Note: the PDK is modified. The flow below ran on IHP SG13G2 with a modified .lib file, in which the cells' delays, pin capacitances and power were randomly rescaled. The results are therefore not those of the original IHP SG13G2. The other PDK files (.lef, .gds, wire RC) are unchanged.

==> config.mk <==
export PLATFORM = ihp-sg13g2
export DESIGN_NAME = dt_result_scan
export DESIGN_NICKNAME = d
export VERILOG_FILES = /design/src/rtl/dt_result_scan.sv
export SDC_FILE = /design/constraint.sdc
export NUM_CORES = 1
export LEC_CHECK = 0
export BUFFER_PORTS_ARGS = -buffer_cell sg13g2_buf_2
export CAP_MARGIN = 20
export CORE_ASPECT_RATIO = 1.25
export CORE_MARGIN = 20
export CORE_UTILIZATION = 40
export DETAILED_ROUTE_END_ITERATION = 8
export LIB_FILES = /design/modified/sg13g2_stdcell_typ_1p20V_25C.lib
export PLACE_DENSITY = 0.62
export SYNTH_ARGS = -nofsm -noshare
export SYNTH_HDL_FRONTEND = slang
export SYNTH_SLANG_ARGS = --single-unit
==> constraint.sdc <==
create_clock -name clk -period 1.6 [get_ports clk]
set_input_delay 0.16 -clock clk [delete_from_list [all_inputs] [get_ports clk]]
set_output_delay 0.16 -clock clk [all_outputs]
set_load 0.01 [all_outputs]
==> src/rtl/dt_result_scan.sv <==
`default_nettype none
// ============================================================================
// Module   : dt_result_scan
// Brief    : Sequential scan of the finished distance-transform result map.
//            Reads every pixel once through the res read port and reports the
//            maximum distance, the lowest address holding it, the number of
//            object (nonzero) pixels and the sum of all distances.
// Revision : 1.0 - initial release
// ============================================================================
module dt_result_scan #(
  parameter int IMG_W  = 128,
  parameter int IMG_H  = 128,
  parameter int ADDR_W = 14,
  parameter int DATA_W = 8
) (
  input  logic                     clk,
  input  logic                     rst,
  input  logic                     start,
  output logic                     res_rd,
  output logic [ADDR_W-1:0]        res_addr,
  input  logic [DATA_W-1:0]        res_di,
  output logic                     busy,
  output logic                     stat_valid,
  output logic [DATA_W-1:0]        max_val,
  output logic [ADDR_W-1:0]        max_addr,
  output logic [ADDR_W:0]          obj_cnt,
  output logic [DATA_W+ADDR_W-1:0] dist_sum
);

  localparam int                c_n    = IMG_W * IMG_H;
  localparam logic [ADDR_W-1:0] c_last = ADDR_W'(c_n - 1);
  localparam logic [ADDR_W:0]   c_one  = (ADDR_W + 1)'(1);

  localparam logic [1:0] c_st_idle  = 2'd0;
  localparam logic [1:0] c_st_read  = 2'd1;
  localparam logic [1:0] c_st_drain = 2'd2;
  localparam logic [1:0] c_st_done  = 2'd3;

  logic [1:0]              r_state;
  logic                    r_rd;
  logic [ADDR_W-1:0]       r_addr;
  logic                    r_busy;
  logic                    r_stat_valid;
  logic                    r_cap_vld;
  logic [ADDR_W-1:0]       r_cap_addr;
  logic [DATA_W-1:0]       r_max_val;
  logic [ADDR_W-1:0]       r_max_addr;
  logic [ADDR_W:0]         r_obj_cnt;
  logic [DATA_W+ADDR_W-1:0] r_dist_sum;
  logic                    w_launch;

  // A scan may only be launched from IDLE or DONE; start is ignored while busy.
  assign w_launch = start && ((r_state == c_st_idle) || (r_state == c_st_done));

  // Scan sequencer: issues addresses 0..N-1 back to back, then drains the last read.
  always_ff @(posedge clk or posedge rst) begin
    if (rst) begin
      r_state      <= c_st_idle;
      r_rd         <= 1'b0;
      r_addr       <= '0;
      r_busy       <= 1'b0;
      r_stat_valid <= 1'b0;
    end else begin
      case (r_state)
        c_st_read: begin
          if (r_addr == c_last) begin
            // Last address issued; address returns to 0 with the strobe low.
            r_state <= c_st_drain;
            r_rd    <= 1'b0;
            r_addr  <= '0;
          end else begin
            r_addr <= r_addr + 1'b1;
          end
        end
        c_st_drain: begin
          r_state      <= c_st_done;
          r_busy       <= 1'b0;
          r_stat_valid <= 1'b1;
        end
        default: begin
          if (w_launch) begin
            r_state      <= c_st_read;
            r_rd         <= 1'b1;
            r_addr       <= '0;
            r_busy       <= 1'b1;
            r_stat_valid <= 1'b0;
          end
        end
      endcase
    end
  end

  // Read data returns one cycle late, so remember which address it belongs to.
  always_ff @(posedge clk or posedge rst) begin
    if (rst) begin
      r_cap_vld  <= 1'b0;
      r_cap_addr <= '0;
    end else begin
      r_cap_vld  <= r_rd;
      r_cap_addr <= r_addr;
    end
  end

  // Statistics accumulate on returned data and are cleared when a scan launches.
  always_ff @(posedge clk or posedge rst) begin
    if (rst) begin
      r_max_val  <= '0;
      r_max_addr <= '0;
      r_obj_cnt  <= '0;
      r_dist_sum <= '0;
    end else if (w_launch) begin
      r_max_val  <= '0;
      r_max_addr <= '0;
      r_obj_cnt  <= '0;
      r_dist_sum <= '0;
    end else if (r_cap_vld) begin
      // Strict compare keeps the earliest (lowest) address on ties.
      if (res_di > r_max_val) begin
        r_max_val  <= res_di;
        r_max_addr <= r_cap_addr;
      end
      if (res_di != '0) begin
        r_obj_cnt <= r_obj_cnt + c_one;
      end
      r_dist_sum <= r_dist_sum + {{ADDR_W{1'b0}}, res_di};
    end
  end

  assign res_rd     = r_rd;
  assign res_addr   = r_addr;
  assign busy       = r_busy;
  assign stat_valid = r_stat_valid;
  assign max_val    = r_max_val;
  assign max_addr   = r_max_addr;
  assign obj_cnt    = r_obj_cnt;
  assign dist_sum   = r_dist_sum;

endmodule
`default_nettype wire

==> ihp-sg13g2_excerpts/config.mk <==
# From ihp-sg13g2/config.mk (excerpt)
# The design's config.mk overrides what is set with ?=.
export DONT_USE_CELLS += \
sg13g2_lgcp_1 \
sg13g2_sighold \
sg13g2_slgcp_1 \
sg13g2_dfrbp_2
export MIN_ROUTING_LAYER    ?= Metal2
export MAX_ROUTING_LAYER    ?= Metal5
==> ihp-sg13g2_excerpts/tech.lef <==
# From ihp-sg13g2/lef/sg13g2_tech.lef (excerpt)
LAYER Metal1
  TYPE ROUTING ;
  DIRECTION HORIZONTAL ;
  PITCH 0.42 ;
  WIDTH 0.16 ;
END Metal1
LAYER Metal2
  TYPE ROUTING ;
  DIRECTION VERTICAL ;
  PITCH 0.48 ;
  WIDTH 0.20 ;
END Metal2
LAYER Metal3
  TYPE ROUTING ;
  DIRECTION HORIZONTAL ;
  PITCH 0.42 ;
  WIDTH 0.20 ;
END Metal3
LAYER Metal4
  TYPE ROUTING ;
  DIRECTION VERTICAL ;
  PITCH 0.48 ;
  WIDTH 0.20 ;
END Metal4
LAYER Metal5
  TYPE ROUTING ;
  DIRECTION HORIZONTAL ;
  PITCH 0.42 ;
  WIDTH 0.20 ;
END Metal5
# From ihp-sg13g2/lef/sg13g2_stdcell.lef (excerpt)
SITE CoreSite
  CLASS CORE ;
  SIZE 0.48 BY 3.78 ;
END CoreSite
==> ihp-sg13g2_excerpts/setRC.tcl <==
# From ihp-sg13g2/setRC.tcl (excerpt)
# kohm/um and pF/um, for estimates until the routed wires are extracted.
set_layer_rc -layer Metal2 -resistance 2.53519E-03 -capacitance 1.69121E-04
set_layer_rc -layer Metal3 -resistance 1.54329E-03 -capacitance 1.82832E-04
set_layer_rc -layer Metal4 -resistance 6.31424E-04 -capacitance 1.66454E-04
set_layer_rc -layer Metal5 -resistance 6.84051E-04 -capacitance 8.57431E-05
set_wire_rc -signal -resistance 2.07259E-03 -capacitance 1.73072E-04
set_wire_rc -clock -resistance 2.48603E-03 -capacitance 1.44812E-04
==> ihp-sg13g2_excerpts/modified/cells.lib <==
/* Modified .lib (not the original IHP SG13G2 values) */
/* Excerpt of the modified library that the flow read. Cells: for some kinds of gate, the type with
   the most total area after synthesis (run 1). Some cells of the worst setup path after layout (run
   1) are included. Some of that path's arcs have their delay table, with only the index points near
   the path's slews and loads. Further tables are examples, with their first few index points only.
   Everything else is left out. */
/* /design/modified/sg13g2_stdcell_typ_1p20V_25C.lib (modified) */
library (sg13g2_stdcell_typ_1p20V_25C) {
  delay_model : table_lookup;
  capacitive_load_unit (1,pf);
  leakage_power_unit : "1pW";
  time_unit : "1ns";
  voltage_unit : "1V";
  input_threshold_pct_fall : 50;
  input_threshold_pct_rise : 50;
  nom_voltage : 1.2;
  output_threshold_pct_fall : 50;
  output_threshold_pct_rise : 50;
  slew_lower_threshold_pct_fall : 20;
  slew_lower_threshold_pct_rise : 20;
  slew_upper_threshold_pct_fall : 80;
  slew_upper_threshold_pct_rise : 80;
  power_lut_template (POWER_7x7ds1) {
    variable_1 : input_transition_time;
    variable_2 : total_output_net_capacitance;
  }
  lu_table_template (TIMING_DELAY_7x7ds1) {
    variable_1 : input_net_transition;
    variable_2 : total_output_net_capacitance;
  }
  power_lut_template (passive_POWER_7x1ds1) {
    variable_1 : input_transition_time;
  }
  cell (sg13g2_a21oi_1) {
    area : 9.072;
    pin (Y) {
      direction : "output";
      function : "!((A1*A2)+B1)";
      max_capacitance : 0.3;
      timing () {
        related_pin : "A1";
        timing_sense : negative_unate;
        timing_type : combinational;
        cell_fall (TIMING_DELAY_7x7ds1) {
          index_1 ("0.0186, 0.0966, 0.174");
          index_2 ("0.001, 0.0234, 0.039");
          values ( \
            "0.0359334, 0.122192, 0.180456", \
            "0.0624557, 0.160421, 0.219211", \
            "0.0790483, 0.194045, 0.256105" \
          );
        }
      }
    }
    pin (A1) {
      direction : "input";
      capacitance : 0.00259197;
      rise_capacitance : 0.00256789;
      fall_capacitance : 0.00261605;
    }
    pin (A2) {
      direction : "input";
      capacitance : 0.00262256;
      rise_capacitance : 0.00266241;
      fall_capacitance : 0.00258272;
    }
    pin (B1) {
      direction : "input";
      capacitance : 0.00247533;
      rise_capacitance : 0.00253597;
      fall_capacitance : 0.0024147;
    }
  }
  cell (sg13g2_a221oi_1) {
    area : 14.5152;
    cell_leakage_power : 143.649;
    pin (Y) {
      direction : "output";
      function : "!((A1*A2)+(B1*B2)+C1)";
      max_capacitance : 0.3;
    }
    pin (A1) {
      direction : "input";
      capacitance : 0.00255123;
      rise_capacitance : 0.00252947;
      fall_capacitance : 0.00257299;
    }
    pin (A2) {
      direction : "input";
      capacitance : 0.00258212;
      rise_capacitance : 0.00262365;
      fall_capacitance : 0.0025406;
    }
    pin (B1) {
      direction : "input";
      capacitance : 0.0025151;
      rise_capacitance : 0.00250794;
      fall_capacitance : 0.00252225;
    }
    pin (B2) {
      direction : "input";
      capacitance : 0.00259771;
      rise_capacitance : 0.00265331;
      fall_capacitance : 0.00254211;
    }
    pin (C1) {
      direction : "input";
      capacitance : 0.00245607;
      rise_capacitance : 0.0025227;
      fall_capacitance : 0.00238945;
    }
  }
  cell (sg13g2_and2_1) {
    area : 9.072;
    cell_leakage_power : 143.114;
    pin (X) {
      direction : "output";
      function : "(A*B)";
      max_capacitance : 0.3;
      timing () {
        related_pin : "A";
        timing_sense : positive_unate;
        timing_type : combinational;
        cell_rise (TIMING_DELAY_7x7ds1) {
          index_1 ("0.0186, 0.0966");
          index_2 ("0.001, 0.0234, 0.039");
          values ( \
            "0.0397785, 0.0810492, 0.107271", \
            "0.0590923, 0.100947, 0.127123" \
          );
        }
      }
    }
    pin (A) {
      direction : "input";
      capacitance : 0.00249171;
      rise_capacitance : 0.00249348;
      fall_capacitance : 0.00248993;
    }
    pin (B) {
      direction : "input";
      capacitance : 0.0024854;
      rise_capacitance : 0.00253771;
      fall_capacitance : 0.00243309;
    }
  }
  cell (sg13g2_buf_8) {
    area : 23.5872;
    cell_leakage_power : 886.643;
    pin (X) {
      direction : "output";
      function : "A";
      max_capacitance : 2.4;
      timing () {
        related_pin : "A";
        timing_sense : positive_unate;
        timing_type : combinational;
        cell_rise (TIMING_DELAY_7x7ds1) {
          index_1 ("0.0186, 0.0966");
          index_2 ("0.001, 0.1872, 0.312");
          values ( \
            "0.0374332, 0.0862364, 0.115627", \
            "0.0627646, 0.112356, 0.141647" \
          );
        }
      }
    }
    pin (A) {
      direction : "input";
      capacitance : 0.00659565;
      rise_capacitance : 0.00670581;
      fall_capacitance : 0.00648549;
    }
  }
  cell (sg13g2_dfrbpq_1) {
    area : 48.9888;
    cell_leakage_power : 490.095;
    pin (Q) {
      direction : "output";
      function : "IQ";
      max_capacitance : 0.3;
      timing () {
        related_pin : "CLK";
        timing_sense : non_unate;
        timing_type : rising_edge;
        cell_rise (TIMING_DELAY_7x7ds1) {
          index_1 ("0.0186, 0.0966, 0.174");
          index_2 ("0.001, 0.0234");
          values ( \
            "0.139118, 0.197185", \
            "0.172556, 0.231135", \
            "0.195401, 0.253873" \
          );
        }
      }
    }
    pin (CLK) {
      direction : "input";
      capacitance : 0.00229883;
      rise_capacitance : 0.00246456;
      fall_capacitance : 0.00210549;
      internal_power () {
        rise_power (passive_POWER_7x1ds1) {
          index_1 ("0.0186, 0.0966, 0.174");
          values ( \
            "0.00839557, 0.00810198, 0.00812204" \
          );
        }
      }
    }
    pin (D) {
      direction : "input";
      capacitance : 0.00117828;
      rise_capacitance : 0.00116991;
      fall_capacitance : 0.00118667;
    }
    pin (RESET_B) {
      direction : "input";
      capacitance : 0.00422193;
      rise_capacitance : 0.00423017;
      fall_capacitance : 0.00421506;
    }
    ff (IQ,IQN) {
      clear : "RESET_B'";
      clocked_on : "CLK";
      next_state : "D";
    }
  }
  cell (sg13g2_inv_1) {
    area : 5.4432;
    cell_leakage_power : 106.475;
    pin (Y) {
      direction : "output";
      function : "!(A)";
      max_capacitance : 0.3;
      timing () {
        related_pin : "A";
        timing_sense : negative_unate;
        timing_type : combinational;
        cell_rise (TIMING_DELAY_7x7ds1) {
          index_1 ("0.0186, 0.0966, 0.174");
          index_2 ("0.001, 0.0234, 0.039");
          values ( \
            "0.0180969, 0.0747093, 0.112761", \
            "0.0350534, 0.112094, 0.151661", \
            "0.0435242, 0.141706, 0.185889" \
          );
        }
      }
    }
    pin (A) {
      direction : "input";
      capacitance : 0.00203589;
      rise_capacitance : 0.00207263;
      fall_capacitance : 0.00199915;
    }
  }
  cell (sg13g2_mux2_1) {
    area : 18.144;
    cell_leakage_power : 253.729;
    pin (X) {
      direction : "output";
      function : "(!S*A0)+(S*A1)";
      max_capacitance : 0.3;
      timing () {
        related_pin : "A0";
        timing_sense : positive_unate;
        timing_type : combinational;
        cell_rise (TIMING_DELAY_7x7ds1) {
          index_1 ("0.0186, 0.0966");
          index_2 ("0.001, 0.0234, 0.039");
          values ( \
            "0.0614324, 0.116346, 0.150862", \
            "0.0890472, 0.144219, 0.178811" \
          );
        }
      }
    }
    pin (A0) {
      direction : "input";
      capacitance : 0.00222444;
      rise_capacitance : 0.00225841;
      fall_capacitance : 0.00219046;
    }
    pin (A1) {
      direction : "input";
      capacitance : 0.00230769;
      rise_capacitance : 0.00234152;
      fall_capacitance : 0.00227386;
    }
    pin (S) {
      direction : "input";
      capacitance : 0.00404025;
      rise_capacitance : 0.00407727;
      fall_capacitance : 0.00400322;
    }
  }
  cell (sg13g2_nand2_1) {
    area : 7.2576;
    cell_leakage_power : 147.055;
    pin (Y) {
      direction : "output";
      function : "!(A*B)";
      max_capacitance : 0.3;
      timing () {
        related_pin : "A";
        timing_sense : negative_unate;
        timing_type : combinational;
        cell_fall (TIMING_DELAY_7x7ds1) {
          index_1 ("0.0186, 0.0966");
          index_2 ("0.001, 0.0234");
          values ( \
            "0.0316568, 0.130349", \
            "0.0555778, 0.173879" \
          );
        }
      }
    }
    pin (A) {
      direction : "input";
      capacitance : 0.00216445;
      rise_capacitance : 0.00219573;
      fall_capacitance : 0.00213317;
    }
    pin (B) {
      direction : "input";
      capacitance : 0.00223359;
      rise_capacitance : 0.00232202;
      fall_capacitance : 0.00214515;
    }
  }
  cell (sg13g2_nor2_1) {
    area : 7.2576;
    cell_leakage_power : 80.4358;
    pin (Y) {
      direction : "output";
      function : "!(A+B)";
      max_capacitance : 0.3;
      internal_power () {
        related_pin : "B";
        rise_power (POWER_7x7ds1) {
          index_1 ("0.0186, 0.0966, 0.174");
          index_2 ("0.001, 0.0234, 0.039");
          values ( \
            "0.00184645, 0.0021918, 0.00219388", \
            "0.00177749, 0.00198243, 0.00201179", \
            "0.00190487, 0.00196415, 0.00197988" \
          );
        }
      }
    }
    pin (A) {
      direction : "input";
      capacitance : 0.00203726;
      rise_capacitance : 0.00201816;
      fall_capacitance : 0.00205635;
    }
    pin (B) {
      direction : "input";
      capacitance : 0.00195577;
      rise_capacitance : 0.00200516;
      fall_capacitance : 0.00190638;
    }
  }
  cell (sg13g2_nor3_2) {
    area : 16.3296;
    pin (Y) {
      direction : "output";
      function : "!(A+B+C)";
      max_capacitance : 0.6;
      timing () {
        related_pin : "A";
        timing_sense : negative_unate;
        timing_type : combinational;
        cell_rise (TIMING_DELAY_7x7ds1) {
          index_1 ("0.0966, 0.174");
          index_2 ("0.001, 0.0468");
          values ( \
            "0.0645255, 0.205272", \
            "0.074647, 0.220053" \
          );
        }
      }
    }
    pin (A) {
      direction : "input";
      capacitance : 0.00385899;
      rise_capacitance : 0.00381492;
      fall_capacitance : 0.00390306;
    }
    pin (B) {
      direction : "input";
      capacitance : 0.00385371;
      rise_capacitance : 0.0038526;
      fall_capacitance : 0.0038548;
    }
    pin (C) {
      direction : "input";
      capacitance : 0.00373314;
      rise_capacitance : 0.00384791;
      fall_capacitance : 0.00361836;
    }
  }
  cell (sg13g2_o21ai_1) {
    area : 9.072;
    cell_leakage_power : 158.3;
    pin (Y) {
      direction : "output";
      function : "!((A1+A2)*B1)";
      max_capacitance : 0.3;
      timing () {
        related_pin : "A1";
        timing_sense : negative_unate;
        timing_type : combinational;
        cell_rise (TIMING_DELAY_7x7ds1) {
          index_1 ("0.0186, 0.0966, 0.174");
          index_2 ("0.001, 0.0234");
          values ( \
            "0.0401049, 0.134176", \
            "0.057209, 0.153619", \
            "0.0683304, 0.170259" \
          );
        }
      }
    }
    pin (A1) {
      direction : "input";
      capacitance : 0.00236009;
      rise_capacitance : 0.00242493;
      fall_capacitance : 0.00229524;
    }
    pin (A2) {
      direction : "input";
      capacitance : 0.00233842;
      rise_capacitance : 0.00246928;
      fall_capacitance : 0.00220756;
    }
    pin (B1) {
      direction : "input";
      capacitance : 0.00224674;
      rise_capacitance : 0.00230973;
      fall_capacitance : 0.00218375;
    }
  }
  cell (sg13g2_xnor2_1) {
    area : 14.5152;
    cell_leakage_power : 334.999;
    pin (Y) {
      direction : "output";
      function : "!(A^B)";
      max_capacitance : 0.3;
      timing () {
        related_pin : "A";
        timing_sense : non_unate;
        timing_type : combinational;
        cell_rise (TIMING_DELAY_7x7ds1) {
          index_1 ("0.0186, 0.0966, 0.174");
          index_2 ("0.001, 0.0234");
          values ( \
            "0.0342695, 0.117441", \
            "0.0516208, 0.137707", \
            "0.0623997, 0.155211" \
          );
        }
      }
      internal_power () {
        related_pin : "B";
        rise_power (POWER_7x7ds1) {
          index_1 ("0.0186, 0.0966, 0.174");
          index_2 ("0.001, 0.0234");
          values ( \
            "0.00739783, 0.00736709", \
            "0.00708425, 0.00723086", \
            "0.00708944, 0.00724383" \
          );
        }
      }
    }
    pin (A) {
      direction : "input";
      capacitance : 0.00573423;
      rise_capacitance : 0.00576808;
      fall_capacitance : 0.00570037;
    }
    pin (B) {
      direction : "input";
      capacitance : 0.00519008;
      rise_capacitance : 0.0052118;
      fall_capacitance : 0.00516835;
    }
  }
}
Results with the modified .lib:
; Use of the excerpt's cells after synthesis (run 1)
[synth_cells_by_type]
columns = cell, n, area_um2
row1 = dfrbpq_1, 93, 4556.0
row2 = nor2_1, 62, 450.0
row3 = xnor2_1, 29, 420.9
row4 = mux2_1, 21, 381.0
row5 = buf_8, 10, 235.9
row6 = o21ai_1, 26, 235.9
row7 = nand2_1, 31, 225.0
row8 = inv_1, 23, 125.2
row9 = a221oi_1, 6, 87.1
row10 = a21oi_1, 8, 72.6
row11 = and2_1, 5, 45.4
row12 = nor3_2, 2, 32.7
row13 = other types (19), 132, 1373.4
row14 = total, 448, 8240.9

; Worst setup path after layout (run 1), arc by arc
; Loads are pin plus wire capacitance. Wire resistance can move a delay away from a plain table lookup.
[layout_path_start]
path_type = flip-flop to flip-flop
launch_clk_at_ns = 0.1676
[layout_path_arcs]
columns = cell, pins, edges, wire_delay_in_ns, input_slew_ns, fanout, load_pF, cell_delay_ns
row1 = dfrbpq_1, CLK to Q, rise to rise, 0.0000, 0.0166, 4, 0.0211, 0.1902
row2 = nand2_1, A to Y, rise to fall, 0.0002, 0.0826, 2, 0.0109, 0.1018
row3 = o21ai_1, A1 to Y, fall to rise, 0.0001, 0.0843, 2, 0.0099, 0.0925
row4 = a21oi_1, A1 to Y, rise to fall, 0.0001, 0.0786, 4, 0.0158, 0.1194
row5 = a221oi_1, B2 to Y, fall to rise, 0.0002, 0.1029, 2, 0.0100, 0.1991
row6 = o21ai_1, A2 to Y, rise to fall, 0.0002, 0.1714, 7, 0.0308, 0.1370
row7 = nor3_2, A to Y, fall to rise, 0.0006, 0.1159, 3, 0.0135, 0.1057
row8 = nand3_1, C to Y, rise to fall, 0.0001, 0.0878, 1, 0.0063, 0.1186
row9 = a21oi_2, A2 to Y, fall to rise, 0.0001, 0.0842, 1, 0.0025, 0.0716
[layout_path_end]
t_arrival_ns = 1.3051
required_ns = 1.6583
slack_ns = 0.3532

Results with the modified .lib:
==> flow_summary.json, run 1 <==
{
  "violations": "fanout limit",
  "grt_max_degree": 17,
  "htreeDepth": 4,
  "cp_max_fo": 7,
  "cp-end-kind": "flip-flop",
  "detailroute.wirelength.metal4_um": 377,
  "io_pins": 87,
  "tightestPinTransition_ns": 0.257,
  "layout_common_cells": "dfrbpq_1 (93), buf_2 (86), nor2_1 (62), buf_1 (34), nand2_1 (31)",
  "ir_drop_mv": 14.8,
  "hold_start": "start",
  "maxSlewHeadroom_pct": 89.8,
  "final_nets": 567,
  "finalHoldViolCount": 0,
  "dr.max_layer_used": "Metal5",
  "die_y_um": 200,
  "ys_seq_area_share_pct": 55.3,
  "wl_metal2_um": 8320,
  "ys_warn_count": 1,
  "worst-setup-path-type": "flip-flop to flip-flop",
  "core_area_um2": 19900,
  "rr_startpoint": "dist_sum[0]",
  "crit_family": "compound AO/OA/AOI/OAI gates",
  "globalRouteOverflowTotal": 0,
  "synth_cells": 448,
  "skew_ns": 0.00504,
  "synthDistinctLibCells": 31,
  "final_antenna_net_count": 0,
  "clk_pin_slew_ns": 0.02,
  "period_share_pct": 77.9,
  "power_per_cell_area_nw_per_um2": 728,
  "crit_chain": "nand2_1 -> o21ai_1 -> a21oi_1 -> a221oi_1 -> o21ai_1 -> nor3_2 -> nand3_1 -> a21oi_2",
  "cts_tree": "built",
  "fmax_mhz": 802,
  "vias_per_cell": 5.86,
  "worstReg2RegEnd": "dist_sum[21]",
  "drv_slew": 0,
  "drv_fanout": 1,
  "clock_path_buffers": 2,
  "reg2regPathDepth": 8,
  "synth_area_per_cell_um2": 18.4,
  "post-cts-setup-buffer-count": 0,
  "dieArea_um2": 33800,
  "slowest_delay_ns": 0.20,
  "setup_tns_ns": 0,
  "n_antenna_cell": 0,
  "final_common_cell": "dfrbpq_1",
  "reg2reg_setup_slack_ns": 0.35,
  "ys_top_cells_by_area": "dfrbpq_1 (55%), nor2_1 (5.5%), xnor2_1 (5.1%), mux2_1 (4.6%), xor2_1 (3.2%)",
  "status": "complete, but fails checks",
  "syn2layout_area_growth_pct": 16.8,
  "root_buffer": "buf_8",
  "antenna_found_initial": 0,
  "portBuffers": 86,
  "crit_arrival_ns": 1.31,
  "cp_common_cell": "o21ai_1",
  "fin_crit_ns": 1.25,
  "cts-buffers-inserted": 17,
  "path_depth": 8,
  "drc": 0,
  "hold_path_class": "input pin to flip-flop",
  "layout-drive-gt1-share_pct": 19.7,
  "ys_ff_latch": 93,
  "taps": 0,
  "worstSetupStartpointType": "flip-flop",
  "drt_pass1_iterations": 4,
  "synth.cell_area_um2": 8240,
  "postCtsResizedCells": 0,
  "yosys.area.top_type": "dfrbpq_1",
  "drt_iter0_drc": 211,
  "synth.net_count": 459,
  "start_util_pct": 41.5,
  "worstPathRequired_ns": 1.66,
  "rsz0062_at_grt": "no",
  "min_path_cells": 3,
  "drv_cap": 0,
  "insertion_delay_ns": 0.17,
  "wirelength_um": 14700,
  "fin_total_pwr_mw": 7.00,
  "gr-usage-all-layers_pct": 6.12,
  "cts_hold_buf": 0,
  "setup_violations": 0,
  "path_buf_inv": 0,
  "metal3_length_um": 5970,
  "rows": 41,
  "grt_pass1_vias": 3340,
  "gp_congestion": 0.522,
  "netlist.area_leader.share_pct": 55.3,
  "cts.sinks": 93,
  "num_vias": 3265,
  "dp_hpwl_um": 11500,
  "wire_per_inst_um": 26.3,
  "p_leak_nw": 932,
  "min_to": "r_state[0]",
  "slowest_stage": "a221oi_1",
  "grt_pass1_wl_um": 22900,
  "die_w_um": 168
}
[cell type report]
| type | count | area (µm²) |
|---|---|---|
| clock inverter | 3 | 16.3 |
| fill | 1154 | 10200 |
| multi-input combinational | 300 | 3140 |
| clock buffer | 17 | 749 |
| inverter | 24 | 132 |
| sequential | 93 | 4560 |
| timing repair buffer | 120 | 1030 |
[power breakdown]
part / total [mW] / switching [mW] / internal (mW)
combinational: 1.56 / 0.755 / 0.807
sequential: 3.53 / 0.378 / 3.15
clock: 1.91 / 0.574 / 1.34
[through the flow]
step / hold WS (ns) / utilization, % / worst slack, ns / cells / cell area (µm²)
final: 0.151 / 48.4 / 0.353 / 557 / 9620
after global placement: 0.186 / 44.6 / 0.388 / 537 / 8860
after detailed placement: 0.189 / 44.6 / 0.320 / 537 / 8860
after floorplan: 0.196 / - / 0.0941 / 448 / 8240
after CTS: 0.142 / 48.4 / 0.355 / 557 / 9620
after global routing: 0.151 / 48.4 / 0.208 / 557 / 9620
[Yosys cell counts]
| master | count |
|---|---|
| and4_1 | 1 |
| nor2_1 | 62 |
| buf_1 | 14 |
| and3_1 | 3 |
| nand3_1 | 14 |
| inv_2 | 1 |
| nor3_2 | 2 |
| a22oi_1 | 3 |
| nor3_1 | 7 |
| nand2b_1 | 9 |
| o21ai_1 | 26 |
| dfrbpq_1 | 93 |
| a21oi_2 | 2 |
| a21oi_1 | 8 |
| xor2_1 | 18 |
| nor2b_1 | 28 |
| mux2_2 | 1 |
| buf_8 | 10 |
| inv_1 | 23 |
| nor2_2 | 1 |
| nand2_1 | 31 |
| nand4_1 | 8 |
| a21o_1 | 3 |
| buf_2 | 5 |
| nor4_1 | 11 |
| mux2_1 | 21 |
| a221oi_1 | 6 |
| nand3b_1 | 1 |
| and2_1 | 5 |
| buf_4 | 2 |
| xnor2_1 | 29 |
[registers in the layout, summed over array words and instances (netlist names)]
name and flops:
max_addr 14, obj_cnt 15, busy 1, r_cap_addr 14
stat_valid 1, r_cap_vld 1, res_rd 1, res_addr 14
r_state 2, max_val 8, dist_sum 22
[worst max-delay path by stage]
| stage | from | endpoint | slack [ns] |
|---|---|---|---|
| after CTS | dist_sum[0] | dist_sum[21] | 0.36 |
| after floorplan | rst | busy | 0.09 |
| after detailed placement | res_di[1] | obj_cnt[14] | 0.32 |
| final | dist_sum[0] | dist_sum[21] | 0.35 |
| after global routing | dist_sum[0] | dist_sum[21] | 0.21 |
| after global placement | res_di[2] | obj_cnt[14] | 0.39 |
[kinds of logic after synthesis]
group | after synthesis | share of synthesized area (%)
DFF | 93 | 55.3
AOI/OAI and AO/OA | 48 | 6.01
and+or+nand+nor | 183 | 19.0
xor gates and xnor gates | 47 | 8.28
buffers and inverters | 55 | 6.61
muxes | 22 | 4.87
[layer usage]
layer   GRT usage, %  up-vias
Metal5             0        -
Metal4             0        2
Metal3          8.80       68
Metal2          16.7     1419
Metal1             -     1776
[worst min-delay path, delay by kind of cell]
family                 cells  cell delay (ns)
buffers and inverters      1             0.04
AND/OR/NAND/NOR            1             0.03
AO/OA/AOI/OAI              1             0.03
Power figures use the tool's default switching activity.
==> inputs of run 2 (changes only) <==
Clock period 1.6 ns to 1.1 ns, I/O delays scaled along.
Results with the modified .lib:
==> flow_summary.json, run 2 (synthesis results as in run 1) <==
{
  "setup_tns_ns": 0,
  "placed_area_um2": 9110,
  "die_y_um": 200,
  "drv_cap": 0,
  "portBuffers": 86,
  "maxSlewHeadroom_pct": 93.4,
  "skew_ns": 0.00396,
  "grt_pass1_vias": 3612,
  "dp_slack_ns": -0.0181,
  "core_area_um2": 19900,
  "gp_congestion": 0.517,
  "status": "complete, but fails checks",
  "drv_fanout": 1,
  "ff_latch_area_um2": 4560,
  "setup_ws_ns": 0.0490,
  "antenna_found_initial": 0,
  "cts-buffers-inserted": 17,
  "grt_pass1_wl_um": 24300,
  "rows": 41,
  "syn2layout_area_growth_pct": 21.6,
  "cp-end-kind": "flip-flop",
  "final_antenna_net_count": 0,
  "taps": 0,
  "fmax_mhz": 951,
  "hold_path_class": "input pin to flip-flop",
  "layout-drive-gt1-share_pct": 21.9,
  "cts_hold_buf": 0,
  "htreeDepth": 4,
  "setup_violations": 0,
  "drc": 0,
  "finalHoldViolCount": 0,
  "p_comb_share_pct": 24.2,
  "cts.sinks": 93,
  "clock_path_buffers": 2,
  "period_share_pct": 95.5,
  "metal3_length_um": 6280,
  "multi_input_area_um2": 3190,
  "root_buffer": "buf_8",
  "fin_crit_ns": 1.05,
  "vias_per_cell": 5.79,
  "dp_hpwl_um": 12100,
  "gr-usage-all-layers_pct": 6.38,
  "detailroute.wirelength.metal4_um": 184,
  "drt_iter0_drc": 174,
  "wire_per_inst_um": 26.0,
  "drv_slew": 0,
  "worstPathRequired_ns": 1.16,
  "io_pins": 87,
  "insertion_delay_ns": 0.16,
  "ir_drop_mv": 40.0,
  "pwr-share-clk_pct": 26.8,
  "clk_pin_slew_ns": 0.02,
  "seqPwrFrac_pct": 49.0,
  "swShare_pct": 24.9,
  "worst-setup-path-type": "flip-flop to flip-flop",
  "final_nets": 609,
  "intPower_mw": 7.84,
  "num_vias": 3468,
  "worstSetupStartpointType": "flip-flop",
  "start_util_pct": 41.5,
  "p_leak_nw": 898,
  "final_area_um2": 10000,
  "nFillCells": 1150,
  "largest_register_ffs": 22,
  "violations": "fanout limit",
  "die_w_um": 168,
  "wirelength_um": 15600,
  "fin_total_pwr_mw": 10.4,
  "rsz0062_at_grt": "yes",
  "crit_arrival_ns": 1.11,
  "n_antenna_cell": 0,
  "power_per_cell_area_nw_per_um2": 1040,
  "cp_max_fo": 4,
  "grt_max_degree": 17,
  "layout_common_cells": "buf_2 (94), dfrbpq_1 (89), buf_1 (66), nor2_1 (62), nand2_1 (30)",
  "final_common_cell": "buf_2",
  "drt_pass1_iterations": 4,
  "tightestPinTransition_ns": 0.167,
  "wl_metal2_um": 9140,
  "globalRouteOverflowTotal": 0,
  "cts_tree": "built",
  "power_switching_mw": 2.60,
  "dieArea_um2": 33800
}
## run 2: changes by cell type in the layout (fill, tap and decap cells not counted), moves of 2 or more
cell | previous run | this run
buf_4 | 0 | 2
nor4_2 | 0 | 4
buf_1 | 34 | 66
dfrbpq_1 | 93 | 89
dfrbpq_2 | 0 | 4
nor4_1 | 11 | 7
buf_2 | 86 | 94
## run 2: critical path, stage by stage, from the launching register on
cell,delay (ns)
dfrbpq_1,0.15
nand2b_1,0.10
a221oi_1,0.15
nor4_1,0.06
nor4_1,0.10
o21ai_1,0.05
a21oi_2,0.08
buf_1,0.09
mux2_1,0.14
nor2b_1,0.04
## run 2: timing repair
action                                  CTS  global route
pin swaps                                 0            10
setup buffers                             1             7
endpoints found under the setup margin   10            37
gates resized for setup                   2            13
## run 2: area by class of cell
cell class	instances	share of cell area, %
multi-input combinational	300	31.9
clock inverter	3	0.163
clock buffer	17	7.48
inverter	24	1.34
sequential	93	45.6
timing repair buffer	162	13.6
## run 2: final timing paths
| path | cells after the start | slack, ns | from | endpoint |
|---|---|---|---|---|
| min | 3 | 0.10 | start | r_state[0] |
| max in group asynchronous | 5 | 0.63 | rst | r_cap_addr[5] |
| min reg2reg | 0 | 0.19 | res_rd | r_cap_vld |
| max reg2reg | 9 | 0.05 | max_val[0] | max_addr[1] |
| min in group asynchronous | 2 | 0.13 | rst | stat_valid |
| max | 9 | 0.05 | max_val[0] | max_addr[1] |
## run 2: per-stage QoR
| stage | utilization, % | hold WS (ns) | cells |
|---|---|---|---|
| 6_report | 50.4 | 0.104 | 599 |
| 5_1_grt | 50.4 | 0.104 | 599 |
| 4_1_cts | 49.8 | 0.0947 | 592 |
| 3_5_place_dp | 45.9 | 0.188 | 571 |
| 3_3_place_gp | 45.9 | 0.188 | 571 |
| 2_1_floorplan | - | 0.196 | 448 |
## run 2: power by group through the flow
stage | registers, mW | clock network (mW) | logic [mW]
detailed placement | 5.13 | 0 | 2.46
global placement | 5.10 | 0 | 2.41
global route | 5.24 | 2.96 | 2.84
finish | 5.12 | 2.79 | 2.52
CTS | 5.13 | 2.85 | 2.51
floorplan | 5.15 | 0 | 1.35
## run 2: metal layers
layer	up-vias	part of all wire (%)	track usage, %
Metal1	1853	-	-
Metal2	1568	59	17.5
Metal3	47	40	9.10
Metal4	0	1.2	0.0137
Metal5	-	0	0
==> inputs of run 3 (changes only) <==
Settings changed: ABC_CLOCK_PERIOD_IN_PS set to 1100, CORE_ASPECT_RATIO 1.25 to not set.
Results with the modified .lib:
==> flow_summary.json, run 3 (synthesis results as in run 1) <==
{
  "drc": 0,
  "n_antenna_cell": 0,
  "status": "complete, but fails checks",
  "worst-setup-path-type": "flip-flop to flip-flop",
  "drv_fanout": 1,
  "pwr-share-clk_pct": 26.6,
  "htreeDepth": 4,
  "die_w_um": 184,
  "cts_hold_buf": 0,
  "placed_area_um2": 9140,
  "layout_common_cells": "buf_2 (90), dfrbpq_1 (89), buf_1 (75), nor2_1 (60), nand2_1 (30)",
  "vias_per_cell": 5.74,
  "power_switching_mw": 2.62,
  "grt_pass1_vias": 3598,
  "crit_chain": "nand2b_1 -> a221oi_1 -> nor4_1 -> nor4_2 -> o21ai_1 -> a21oi_2 -> buf_2 -> buf_8 -> mux2_1 -> nor2b_1",
  "violations": "fanout limit",
  "dpl.cell_count": 575,
  "start_util_pct": 41.2,
  "hold_path_class": "input pin to flip-flop",
  "cts-buffers-inserted": 17,
  "taps": 0,
  "period_share_pct": 99.3,
  "ir_drop_mv": 8.87,
  "cts.sinks": 93,
  "stdcell_count": 604,
  "finalHoldViolCount": 0,
  "dp_hpwl_um": 12300,
  "gp_congestion": 0.512,
  "cp_max_fo": 7,
  "grt_pass1_wl_um": 24400,
  "slowest_delay_ns": 0.17,
  "intPower_mw": 7.88,
  "dieArea_um2": 33700,
  "largest_register_ffs": 22,
  "skew_ns": 0.00646,
  "portBuffers": 86,
  "reg2reg_setup_slack_ns": 0.007,
  "root_buffer": "buf_8",
  "drv_slew": 0,
  "drv_cap": 0,
  "clock_path_buffers": 2,
  "p_leak_nw": 908,
  "swShare_pct": 25.0,
  "maxSlewHeadroom_pct": 93.1,
  "rows": 37,
  "tightestPinTransition_ns": 0.174,
  "io_pins": 87,
  "path_buf_inv": 2,
  "setup_violations": 0,
  "fmax_mhz": 915,
  "wire_per_inst_um": 25.9,
  "fin_crit_ns": 1.09,
  "die_y_um": 184,
  "p_comb_share_pct": 25.0,
  "globalRouteOverflowTotal": 0,
  "final_antenna_net_count": 0,
  "insertion_delay_ns": 0.17,
  "wirelength_um": 15600,
  "power_per_cell_area_nw_per_um2": 1040,
  "clk_pin_slew_ns": 0.02,
  "crit_family": "compound AO/OA/AOI/OAI gates",
  "final_common_cell": "buf_2",
  "layout-drive-gt1-share_pct": 21.5,
  "grt_max_degree": 17,
  "worstSetupStartpointType": "flip-flop",
  "drt_iter0_drc": 151,
  "slowest_stage": "a221oi_1",
  "antenna_found_initial": 0,
  "final_area_um2": 10100,
  "seqPwrFrac_pct": 48.4,
  "gr-usage-all-layers_pct": 6.41,
  "final_nets": 614,
  "crit_arrival_ns": 1.15,
  "cts_tree": "built",
  "worstPathRequired_ns": 1.16,
  "cp-end-kind": "flip-flop",
  "syn2layout_area_growth_pct": 22.2,
  "core_area_um2": 20000,
  "drt_pass1_iterations": 4,
  "rsz0062_at_grt": "yes",
  "num_vias": 3467
}
-- run 3: layout make-up --
cell class,count,area [µm²]
sequential,93,4560
inverter,24,134
fill,1144,9930
multi-input combinational,300,3200
timing repair buffer,167,1410
clock inverter,3,16.3
clock buffer,17,749
-- run 3: per-stage QoR --
| stage | total power [mW] | hold WS (ns) | setup WS [ns] | TNS [ns] | utilization [%] |
|---|---|---|---|---|---|
| after floorplan | 6.50 | 0.196 | 0.0685 | 0 | - |
| after global placement | 7.55 | 0.186 | -0.00738 | -0.0308 | 45.7 |
| after detailed placement | 7.66 | 0.192 | -0.0491 | -0.661 | 45.7 |
| after CTS | 10.5 | 0.0902 | 0.000995 | 0 | 49.6 |
| after global routing | 11.2 | 0.0809 | -0.0773 | -1.33 | 50.4 |
| final | 10.5 | 0.105 | 0.00738 | 0 | 50.4 |
-- run 3: path summary, 6_finish.rpt --
path	start	end	cells past startpoint
min in group asynchronous	rst	res_addr[0]	2
min reg2reg	res_rd	r_cap_vld	0
max in group asynchronous	rst	dist_sum[12]	4
min	start	r_state[0]	3
max	max_val[0]	max_addr[2]	10
max reg2reg	max_val[0]	max_addr[2]	10
-- run 3: power groups by stage --
stage	Sequential [mW]	Clock [mW]	Combinational (mW)
floorplan	5.15	0	1.35
global placement	5.06	0	2.49
detailed placement	5.09	0	2.57
CTS	5.09	2.85	2.60
global route	5.19	2.98	2.99
finish	5.08	2.80	2.62
-- run 3: timing repair --
action / CTS / global route
pin swaps: 1 / 14
hold endpoints to repair: 0 / 0
setup buffers: 1 / 8
endpoints found under the setup margin: 23 / 37
gates resized for setup: 1 / 20
-- run 3: worst min-delay path, delay by kind of cell --
family,cells,cell delay (ns)
compound gates,1,0.03
buf+inv,1,0.04
simple gates,1,0.03
-- run 3: metal layers --
metal | share of wire, % | routed length [µm] | GRT usage [%] | up-vias
Metal5 | 0 | 0 | 0 | -
Metal4 | 1.6 | 244 | 0 | 0
Metal3 | 41 | 6410 | 9.48 | 53
Metal2 | 57 | 8980 | 17.0 | 1557
Metal1 | - | - | - | 1857
